## config.mk

```make
export PLATFORM = ihp-sg13g2
export DESIGN_NAME = time_counters
export DESIGN_NICKNAME = d
export VERILOG_FILES = /design/src/rtl/time_counters.sv
export SDC_FILE = /design/constraint.sdc
export NUM_CORES = 1
export LEC_CHECK = 0
export ABC_AREA = 1
export BUFFER_PORTS_ARGS = -buffer_cell sg13g2_buf_2
export CORE_UTILIZATION = 49
export CTS_CLUSTER_DIAMETER = 100
export DETAILED_ROUTE_END_ITERATION = 6
export GPL_ROUTABILITY_DRIVEN = 0
export PLACE_DENSITY = 0.74
export SLEW_MARGIN = 20
export SYNTH_ARGS = -nofsm -noshare
export SYNTH_HDL_FRONTEND = slang
export SYNTH_SLANG_ARGS = --single-unit
```

## constraint.sdc

```tcl
create_clock -name i_Clock -period 1.56 [get_ports i_Clock]
set_input_delay 0 -clock i_Clock [delete_from_list [all_inputs] [get_ports i_Clock]]
set_output_delay 0 -clock i_Clock [all_outputs]
set_load 0.05 [all_outputs]
```

## src/rtl/time_counters.sv

```systemverilog
// time_counters: BCD seconds/minutes/hours chain with run-mode carries and set-mode per-stage advance.
module time_counters #(
  parameter int HOUR_MAX = 23
) (
  input  logic       i_Clock,
  input  logic       i_Reset_n,
  input  logic       i_Tick,
  input  logic       i_Inc_Pulse,
  input  logic       i_Counters_Reset,
  input  logic       i_Counters_Enable_Increment,
  input  logic [2:0] i_Counters_Enable_Count,
  output logic [7:0] o_Sec_BCD,
  output logic [7:0] o_Min_BCD,
  output logic [7:0] o_Hour_BCD,
  output logic       o_Day_Wrap
);
  localparam logic [7:0] HMAX_BCD = 8'((HOUR_MAX / 10) * 16 + (HOUR_MAX % 10));
  function automatic logic [7:0] bcd_inc(input logic [7:0] v, input logic [7:0] m);
    return (v == m) ? 8'h00 : (v[3:0] == 4'd9) ? {v[7:4] + 4'd1, 4'd0} : v + 8'd1;
  endfunction
  logic [7:0] r_sec, r_min, r_hour;
  logic       r_day_wrap;
  logic       w_run, w_sec_inc, w_sec_carry, w_min_inc, w_min_carry, w_hour_inc, w_day_wrap;
  // Carries exist only in run mode and die at a disabled stage; a seconds clear kills the seconds carry.
  always_comb begin
    w_run       = ~i_Counters_Enable_Increment;
    w_sec_inc   = i_Counters_Enable_Count[0] & (w_run ? i_Tick : i_Inc_Pulse);
    w_sec_carry = w_run & w_sec_inc & (r_sec == 8'h59) & ~i_Counters_Reset;
    w_min_inc   = i_Counters_Enable_Count[1] & (w_run ? w_sec_carry : i_Inc_Pulse);
    w_min_carry = w_run & w_min_inc & (r_min == 8'h59);
    w_hour_inc  = i_Counters_Enable_Count[2] & (w_run ? w_min_carry : i_Inc_Pulse);
    w_day_wrap  = w_run & w_hour_inc & (r_hour == HMAX_BCD);
  end
  always_ff @(posedge i_Clock or negedge i_Reset_n) begin
    if (!i_Reset_n) begin
      r_sec      <= 8'h00;
      r_min      <= 8'h00;
      r_hour     <= 8'h00;
      r_day_wrap <= 1'b0;
    end else begin
      r_sec      <= i_Counters_Reset ? 8'h00 : w_sec_inc ? bcd_inc(r_sec, 8'h59) : r_sec;
      r_min      <= w_min_inc ? bcd_inc(r_min, 8'h59) : r_min;
      r_hour     <= w_hour_inc ? bcd_inc(r_hour, HMAX_BCD) : r_hour;
      r_day_wrap <= w_day_wrap;
    end
  end
  assign o_Sec_BCD  = r_sec;
  assign o_Min_BCD  = r_min;
  assign o_Hour_BCD = r_hour;
  assign o_Day_Wrap = r_day_wrap;
endmodule

```

==> metrics.yaml, run 1 <==
reg2reg_depth: 11
die_h_um: 106
antenna_cells: 0
power.density_nw_per_um2: 702
start_kind: "input port"
grt_max_degree: 9
htreeDepth: 2
use_metal4: 0.00219
drv_slew: 0
cp_num_buf_inv: 4
taps: 0
critPathTopFamily: "simple AND/OR/NAND/NOR gates"
fin_crit_ns: 1.30
fmax_mhz: 767
final.setup.tns_ns: 0
yosysWarningCount: 1
crit_slowest_cell: "dlygate4sd3_1"
crit_top_cell: "nand2_1"
grt_util_metal3: 0.0808
hold_viol: 0
setup_violations: 0
outcome: "complete, no violations"
clock_latency_ns: 0.20
clock_sinks: 25
ys_seq_elements: 25
clk_pin_slew_worst_paths_ns: 0.05
rows: 18
dpl.hpwl_um: 3510
tightest_slew_ns: 0.230
drc: 0
wl_per_cell_um: 20.1
core_area_um2: 4800
first_iter_violations: 38
area_growth_pct: 16.2
synth_seq_area_share: 0.494
ir_worst_vdd_v: 0.00591
placed_cells: 209
dr.pass1.iters: 4
synth_top_area_frac: 0.494
synthesis.nets: 183
grt_pass1_wl_um: 6840
syn_area_um2: 2480
ant_nets: 0
grt.busiest_layer: "Metal2"
syn_inst: 174
critPathKind: "input port to flip-flop"
syn_area_per_cell_um2: 14.3
final_cells: 218
arrival_ns: 1.39
hold_depth: 3
fin_skew_ns: 0.00476
final_net_count: 226
critical_path_cell_count: 15
cts_setup_buffers: 0
routed_wl_um: 4380
ctsResizeCount: 0
max_stage_delay_ns: 0.36
drv_fanout: 0
gr-usage-metal2: 0.149
pin_count: 34
die_w_um: 106
rsz0062_at_grt: "false"
worstPathRequired_ns: 1.64
ys_types: 24
io_buffers: 33
drive_above_1_share: 0.225
synth_area_leaders: "dfrbpq_1, nand2_1, nor2_1"
synth_ff_type: "dfrbpq_1"
relSlewSlack: 0.908
cts_max_path_buffers: 2
maxCapViolCount: 0
power_leakage_uw: 0.132
period_share: 0.836
dieArea_um2: 11300
start_util: 0.517
crit_chain: "dlygate4sd3_1 > buf_2 > inv_1 > nand2_1 > nand2_1 > nand2_2 > nor2b_1 > nand2_1 > nand2_1 > nand3_1 > nand2_2 > buf_1 > nand2_1 > nand2_1 > nand2_1"
end_kind: "flip-flop"
cts_tree: "built"
grt_pass1_vias: 1147
yosys.area.top_type: "dfrbpq_1"
cts-root-buf: "buf_4"
vias: 1224
numCtsBuffers: 5
track_usage: 0.0559
via_per_inst: 5.61
antenna_found_initial: 0
grt-ovfl-total: 0
path_max_fanout: 8
hold_path_class: "input port to flip-flop"
==> worst reg2reg max path: stages (launching register included) <==
cell,delay [ns]
dfrbpq_1,0.21
nor2_1,0.07
nand3_1,0.13
nor2_1,0.12
nand2_1,0.07
nand2_1,0.06
nand3_1,0.09
nand2_2,0.10
buf_1,0.13
nand2_1,0.06
nand2_1,0.05
nand2_1,0.04
==> state kept, by name, summed over array words and instances (netlist names) <==
| name | flops |
|---|---|
| o_Day_Wrap | 1 |
| o_Hour_BCD | 8 |
| o_Min_BCD | 8 |
| o_Sec_BCD | 8 |
==> placed cells by master (no fill, tap or decap), drive strengths merged <==
cell type	n
and3	1
nor2b	5
nand2b	1
nor2	24
a21oi	10
xor2	1
a22oi	1
nand3b	1
inv	26
nand2	38
buf	43
a21o	1
nor3	13
nand3	16
o21ai	4
nand4	3
dfrbpq	25
dlygate4sd3	1
xnor2	4
==> per-layer routing <==
layer	wire length (µm)	part of all wire
Metal4	139	0.032
Metal5	0	0
Metal2	2420	0.55
Metal3	1810	0.41
==> cell type report <==
class                           count  area, µm²
Sequential cell                    25       1220
Fill cell                         267       1920
Inverter                           23        132
Clock buffer                        5       72.6
Timing Repair Buffer               39        352
Multi-Input combinational cell    123       1090
Clock inverter                      3       16.3
==> report_power, final <==
part	switching [µW]	internal (µW)
clock	144	124
sequential	102	1060
combinational	402	192
total	648	1380
==> cell usage after synthesis (all sizes together) (3+ instances only) <==
cell type and instances:
nor2b 5, nor2 24, xnor2 4, nor3 13, buf 3, nand4 3, o21ai 4, nand3 16
dfrbpq 25, inv 23, nand2 38, a21oi 10
==> logic make-up (layout without fill, tap and decap cells) <==
logic type / Yosys count / in the layout / synth area share
xor+xnor: 5 / 5 / 0.0293
compound gates: 16 / 16 / 0.0607
flops: 25 / 25 / 0.494
buf+inv: 26 / 70 / 0.0688
simple gates: 102 / 102 / 0.347
==> final timing paths <==
path                            slack [ns]                   endpoint                   startpoint
max in group asynchronous             1.06  o_Hour_BCD[5]$_DFFE_PN0P_                    i_Reset_n
worst max register to register        0.33  o_Hour_BCD[6]$_DFFE_PN0P_     o_Sec_BCD[2]$_DFFE_PN0P_
worst max-delay path                  0.26  o_Hour_BCD[6]$_DFFE_PN0P_  i_Counters_Enable_Increment
worst min register to register        0.31   o_Min_BCD[7]$_DFFE_PN0P_     o_Min_BCD[7]$_DFFE_PN0P_
worst min-delay path                  0.03   o_Min_BCD[0]$_DFFE_PN0P_   i_Counters_Enable_Count[1]
min in group asynchronous             0.04   o_Min_BCD[5]$_DFFE_PN0P_                    i_Reset_n
==> through the flow <==
stage	cell area, µm²	worst slack (ns)	total power [µW]	util	hold WS (ns)
after floorplan	2480	0.313	1590	-	0.0587
after global placement	2780	0.361	1760	0.579	0.195
after detailed placement	2780	0.342	1770	0.579	0.200
after CTS	2880	0.257	2040	0.601	0.0291
after global routing	2880	0.101	2120	0.601	0.0302
final	2880	0.256	2020	0.601	0.0343
==> what timing repair did <==
| action | CTS | global route |
|---|---|---|
| hold buffers | 1 | 0 |
| endpoints found under the hold margin | 1 | 0 |
| setup endpoints to repair | 0 | 0 |
Power figures use the tool's default switching activity.
==> run 2: changes to the inputs <==
--- a/config.mk
+++ b/config.mk
@@ -5,13 +5,13 @@
 export SDC_FILE = /design/constraint.sdc
 export NUM_CORES = 1
 export LEC_CHECK = 0
-export ABC_AREA = 1
+export ABC_AREA = 0
 export BUFFER_PORTS_ARGS = -buffer_cell sg13g2_buf_2
-export CORE_UTILIZATION = 49
+export CORE_UTILIZATION = 48
 export CTS_CLUSTER_DIAMETER = 100
 export DETAILED_ROUTE_END_ITERATION = 6
 export GPL_ROUTABILITY_DRIVEN = 0
-export PLACE_DENSITY = 0.74
+export PLACE_DENSITY = 0.76
 export SLEW_MARGIN = 20
 export SYNTH_ARGS = -nofsm -noshare
 export SYNTH_HDL_FRONTEND = slang
==> constraint.sdc (replaced) <==
create_clock -name i_Clock -period 1.2 [get_ports i_Clock]
set_input_delay 0 -clock i_Clock [delete_from_list [all_inputs] [get_ports i_Clock]]
set_output_delay 0 -clock i_Clock [all_outputs]
set_load 0.05 [all_outputs]
==> metrics.yaml, run 2 <==
hold_path_class: "input port to flip-flop"
yosysMostFrequentCell: "dfrbpq_1"
path_max_fanout: 3
yosys.area.top_type: "dfrbpq_1"
track_usage: 0.0674
fin_crit_ns: 1.25
io_buffers: 33
start_kind: "flip-flop"
drv_fanout: 0
grt_pass1_vias: 1287
rsz0062_at_grt: "true"
synth_ff_type: "dfrbpq_1"
die_h_um: 106
fin_skew_ns: 0.00543
fillers: 240
start_util: 0.504
yosysWarningCount: 1
wl_metal4_um: 198
syn_area_per_cell_um2: 16.8
relSlewSlack: 0.881
combinationalPowerShare: 0.351
layout_commonest_cell: "buf_1"
whs_ns: 0.0105
syn_inst: 144
die_w_um: 106
dieArea_um2: 11200
most-common-layout-cells: "buf_1, buf_2, dfrbpq_1"
synth_seq_area_share: 0.506
clock_latency_ns: 0.20
drv_slew: 0
outcome: "finished, violations left"
antenna_found_initial: 0
wl_metal3_um: 1870
clk_pin_slew_worst_paths_ns: 0.05
critPathKind: "flip-flop to flip-flop"
drc: 0
rows: 18
cts-root-buf: "buf_4"
synthesis.nets: 153
ys_seq_elements: 25
dr.pass1.iters: 4
fmax_mhz: 799
dpl.hpwl_um: 3960
arrival_ns: 1.34
worstPathRequired_ns: 1.28
switching_share: 0.324
grt_util_metal3: 0.0834
routed_wl_um: 5100
vias: 1300
p_switching_uw: 916
hold_viol: 0
p_int_uw: 1910
wl_metal2_um: 3030
use_metal4: 0
cts_max_path_buffers: 2
ant_nets: 0
ys_types: 25
via_per_inst: 5.63
numCtsBuffers: 5
grt_pass1_wl_um: 8110
taps: 0
grt-ovfl-total: 0
violations: "negative setup slack"
area_growth_pct: 32.7
syn_area_um2: 2420
antenna_cells: 0
utilization: 0.669
place_ws_ns: -0.115
synth_area_leaders: "dfrbpq_1, o21ai_1, xnor2_1"
setup_violations: 10
gr-usage-metal2: 0.202
grt_max_degree: 9
clock_sinks: 25
period_share: 1.04
pin_count: 34
synth_top_area_frac: 0.506
end_kind: "flip-flop"
seq_area_um2: 1240
drive_above_1_share: 0.260
grt.busiest_layer: "Metal2"
final_cells: 231
multi_input_area_um2: 1180
setup_ws_ns: -0.0514
netlist_top_cells_count: "dfrbpq_1, o21ai_1, nor2b_1"
htreeDepth: 2
wl_per_cell_um: 22.1
power_leakage_uw: 0.118
final_net_count: 239
core_area_um2: 4800
cts_tree: "built"
tightest_slew_ns: 0.300
power_frac_seq: 0.526
clock_power_share: 0.123
maxCapViolCount: 0
first_iter_violations: 93
ir_worst_vdd_v: 0.00610
power.density_nw_per_um2: 880
placed_cells: 210
## run 2: changes by cell type after synthesis, sizes merged, moves of 4 or more
| cell | change |
|---|---|
| o21ai | +11 |
| nand2 | -29 |
| nor2 | -14 |
| nand3 | -8 |
| mux2 | +4 |
| inv | -17 |
| xor2 | +4 |
| nor3 | -11 |
| xnor2 | +5 |
| and2 | +6 |
| nor2b | +6 |
| nand4 | +4 |
## run 2: worst max-delay path, cell delays in order, from the launching register on
cell	delay, ns
dfrbpq_2	0.19
and2_1	0.10
nand4_1	0.16
buf_1	0.11
o21ai_1	0.12
buf_2	0.12
buf_1	0.08
nand2_2	0.06
nor3_1	0.10
a21o_1	0.10
## run 2: worst paths after layout
kind	slack (ns)	to	cells after the start	start
max	-0.05	o_Min_BCD[1]$_DFFE_PN0P_	9	o_Sec_BCD[0]$_DFFE_PN0P_
min	0.01	o_Min_BCD[0]$_DFFE_PN0P_	3	i_Counters_Enable_Count[1]
max reg2reg	-0.05	o_Min_BCD[1]$_DFFE_PN0P_	9	o_Sec_BCD[0]$_DFFE_PN0P_
min reg2reg	0.31	o_Hour_BCD[4]$_DFFE_PN0P_	1	o_Hour_BCD[4]$_DFFE_PN0P_
max in group asynchronous	0.54	o_Min_BCD[5]$_DFFE_PN0P_	3	i_Reset_n
min in group asynchronous	0.34	o_Hour_BCD[6]$_DFFE_PN0P_	2	i_Reset_n
## run 2: through the flow
step / power, µW / cell area, µm² / setup TNS, ns
global route: 2950 / 3210 / -1.77
global placement: 2450 / 2970 / -0.0380
finish: 2820 / 3210 / -0.223
CTS: 2830 / 3170 / -0.242
detailed placement: 2480 / 2970 / -0.275
floorplan: 2150 / 2430 / -2.04
## run 2: power groups by stage
stage	Combinational, µW	Clock [µW]	Sequential [µW]
after CTS	991	354	1490
final	992	347	1480
after detailed placement	978	0	1500
after global placement	961	0	1490
after global routing	1060	384	1500
after floorplan	293	0	1860
## run 2: kinds of logic after synthesis
logic type	after synthesis	share of synthesized area
AND/OR/NAND/NOR	68	0.263
AO/OA/AOI/OAI	24	0.0930
flip-flops	25	0.506
multiplexers	4	0.0300
XOR/XNOR	14	0.0840
buffers and inverters	9	0.0233
## run 2: layout make-up
class / count / share of cell area
clock buffer: 5 / 0.0226
clock inverter: 3 / 0.00509
sequential: 25 / 0.386
multi-input combinational: 110 / 0.366
timing repair buffer: 82 / 0.210
inverter: 6 / 0.0102
## run 2: what timing repair did
action	CTS	global route
endpoints found under the setup margin	10	19
cloned	0	0
gates resized for setup	6	6
setup buffers	9	7
hold buffers	1	0
endpoints found under the hold margin	1	0
pin swaps	6	5
## run 2: routing by layer
metal   part of all wire  vias to the layer above
Metal5                 0                        -
Metal4             0.039                        0
Metal3              0.37                       37
Metal2              0.59                      572
Metal1                 -                      691
==> run 3: changes to the inputs <==
--- a/config.mk
+++ b/config.mk
@@ -12,6 +12,7 @@
 export DETAILED_ROUTE_END_ITERATION = 6
 export GPL_ROUTABILITY_DRIVEN = 0
 export PLACE_DENSITY = 0.76
+export REMOVE_ABC_BUFFERS = 1
 export SLEW_MARGIN = 20
 export SYNTH_ARGS = -nofsm -noshare
 export SYNTH_HDL_FRONTEND = slang
==> metrics.yaml, run 3 (synthesized netlist as in run 2, its figures left out) <==
wl_per_cell_um: 22.4
clk_pin_slew_worst_paths_ns: 0.05
antenna_found_initial: 0
grt-ovfl-total: 0
fmax_mhz: 784
pin_count: 34
hold_path_class: "input port to async pin"
core_area_um2: 4800
setup_ws_ns: -0.0760
cts-root-buf: "buf_4"
routed_wl_um: 5040
dr.pass1.iters: 4
final_net_count: 233
stdcell_area_um2: 3170
area_growth_pct: 31.0
violations: "negative setup slack"
grt_pass1_vias: 1317
drc: 0
vias: 1323
path_max_fanout: 3
numCtsBuffers: 5
drive_above_1_share: 0.240
power.density_nw_per_um2: 897
clock_sinks: 25
ant_nets: 0
end_kind: "flip-flop"
maxCapViolCount: 0
power_leakage_uw: 0.117
taps: 0
most-common-layout-cells: "buf_2, buf_1, dfrbpq_1"
wl_metal4_um: 276
worstPathRequired_ns: 1.27
io_buffers: 33
start_kind: "flip-flop"
relSlewSlack: 0.870
grt_pass1_wl_um: 8020
first_iter_violations: 87
fin_skew_ns: 0.00723
fin_crit_ns: 1.28
dieArea_um2: 11200
rows: 18
via_per_inst: 5.88
setup_violations: 6
p_total_uw: 2840
antenna_cells: 0
dpl.hpwl_um: 3850
wl_metal3_um: 1900
highest_layer: "Metal4"
outcome: "finished, violations left"
arrival_ns: 1.34
drv_fanout: 0
die_h_um: 106
drv_slew: 0
critPathKind: "flip-flop to flip-flop"
hold_viol: 0
place_area_um2: 2960
start_util: 0.504
clock_latency_ns: 0.20
ir_worst_vdd_v: 0.0109
rsz0062_at_grt: "true"
fillers: 255
track_usage: 0.0659
period_share: 1.06
die_w_um: 106
wl_metal2_um: 2860
cts_max_path_buffers: 2
htreeDepth: 2
cts_tree: "built"
tightest_slew_ns: 0.327
grt_max_degree: 9
==> run 3: cell types whose count changed in the layout (fill, tap and decap cells not counted) <==
cell | previous run | this run
dfrbpq_1 | 17 | 25
dfrbpq_2 | 8 | 0
buf_1 | 43 | 37
buf_2 | 38 | 37
buf_4 | 5 | 6
nor2b_1 | 9 | 8
nor2b_2 | 2 | 3
nor3_1 | 2 | 1
nor3_2 | 0 | 1
==> run 3: per-layer routing <==
layer	up-vias	global-route usage
Metal5	-	0
Metal4	0	0
Metal3	45	0.0861
Metal2	596	0.191
Metal1	682	-
==> run 3: worst max-delay path, stage by stage, from the launching register on <==
cell      delay [ns]
dfrbpq_1        0.19
nor2b_2         0.10
nand4_1         0.17
buf_1           0.12
nor4_2          0.10
buf_1           0.11
o21ai_1         0.12
o21ai_1         0.14
nand3_1         0.10
==> run 3: final cells by class <==
type / instances / area [µm²] / area share
inverter: 6 / 32.7 / 0.0103
timing repair buffer: 76 / 635 / 0.200
multi-input combinational: 110 / 1190 / 0.375
sequential: 25 / 1220 / 0.387
clock buffer: 5 / 72.6 / 0.0229
clock inverter: 3 / 16.3 / 0.00515
==> run 3: where the power goes <==
group | switching (µW) | internal (µW)
logic | 652 | 352
clock network | 193 | 162
registers | 100 | 1380
==> run 3: repair_timing <==
action | 4_1_cts | 5_1_grt
pin swaps | 10 | 6
setup buffers | 6 | 2
hold endpoints to repair | 1 | 0
setup endpoints to repair | 11 | 18
gates resized for setup | 6 | 7
hold buffers | 1 | 0
==> run 3: metrics by stage <==
step / cells / setup TNS, ns / utilization / setup WS (ns) / hold slack [ns]
after floorplan: 141 / -3.81 / - / -0.359 / 0.0527
after global placement: 209 / 0 / 0.616 / 0.00916 / 0.201
after detailed placement: 209 / -0.353 / 0.616 / -0.0794 / 0.204
after CTS: 223 / -0.132 / 0.652 / -0.0541 / 0.0176
after global routing: 225 / -1.70 / 0.660 / -0.199 / 0.0293
final: 225 / -0.291 / 0.660 / -0.0760 / 0.0235
==> run 3: worst paths after layout <==
kind	slack [ns]	cells after the start	startpoint	to
max	-0.08	8	o_Sec_BCD[4]$_DFFE_PN0P_	o_Hour_BCD[3]$_DFFE_PN0P_
min	0.02	1	i_Reset_n	o_Sec_BCD[0]$_DFFE_PN0P_
max reg2reg	-0.08	8	o_Sec_BCD[4]$_DFFE_PN0P_	o_Hour_BCD[3]$_DFFE_PN0P_
min reg2reg	0.30	1	o_Hour_BCD[7]$_DFFE_PN0P_	o_Hour_BCD[7]$_DFFE_PN0P_
max in group asynchronous	0.88	2	i_Reset_n	o_Min_BCD[1]$_DFFE_PN0P_
min in group i_Clock	0.02	3	i_Counters_Enable_Increment	o_Day_Wrap$_DFF_PN0_
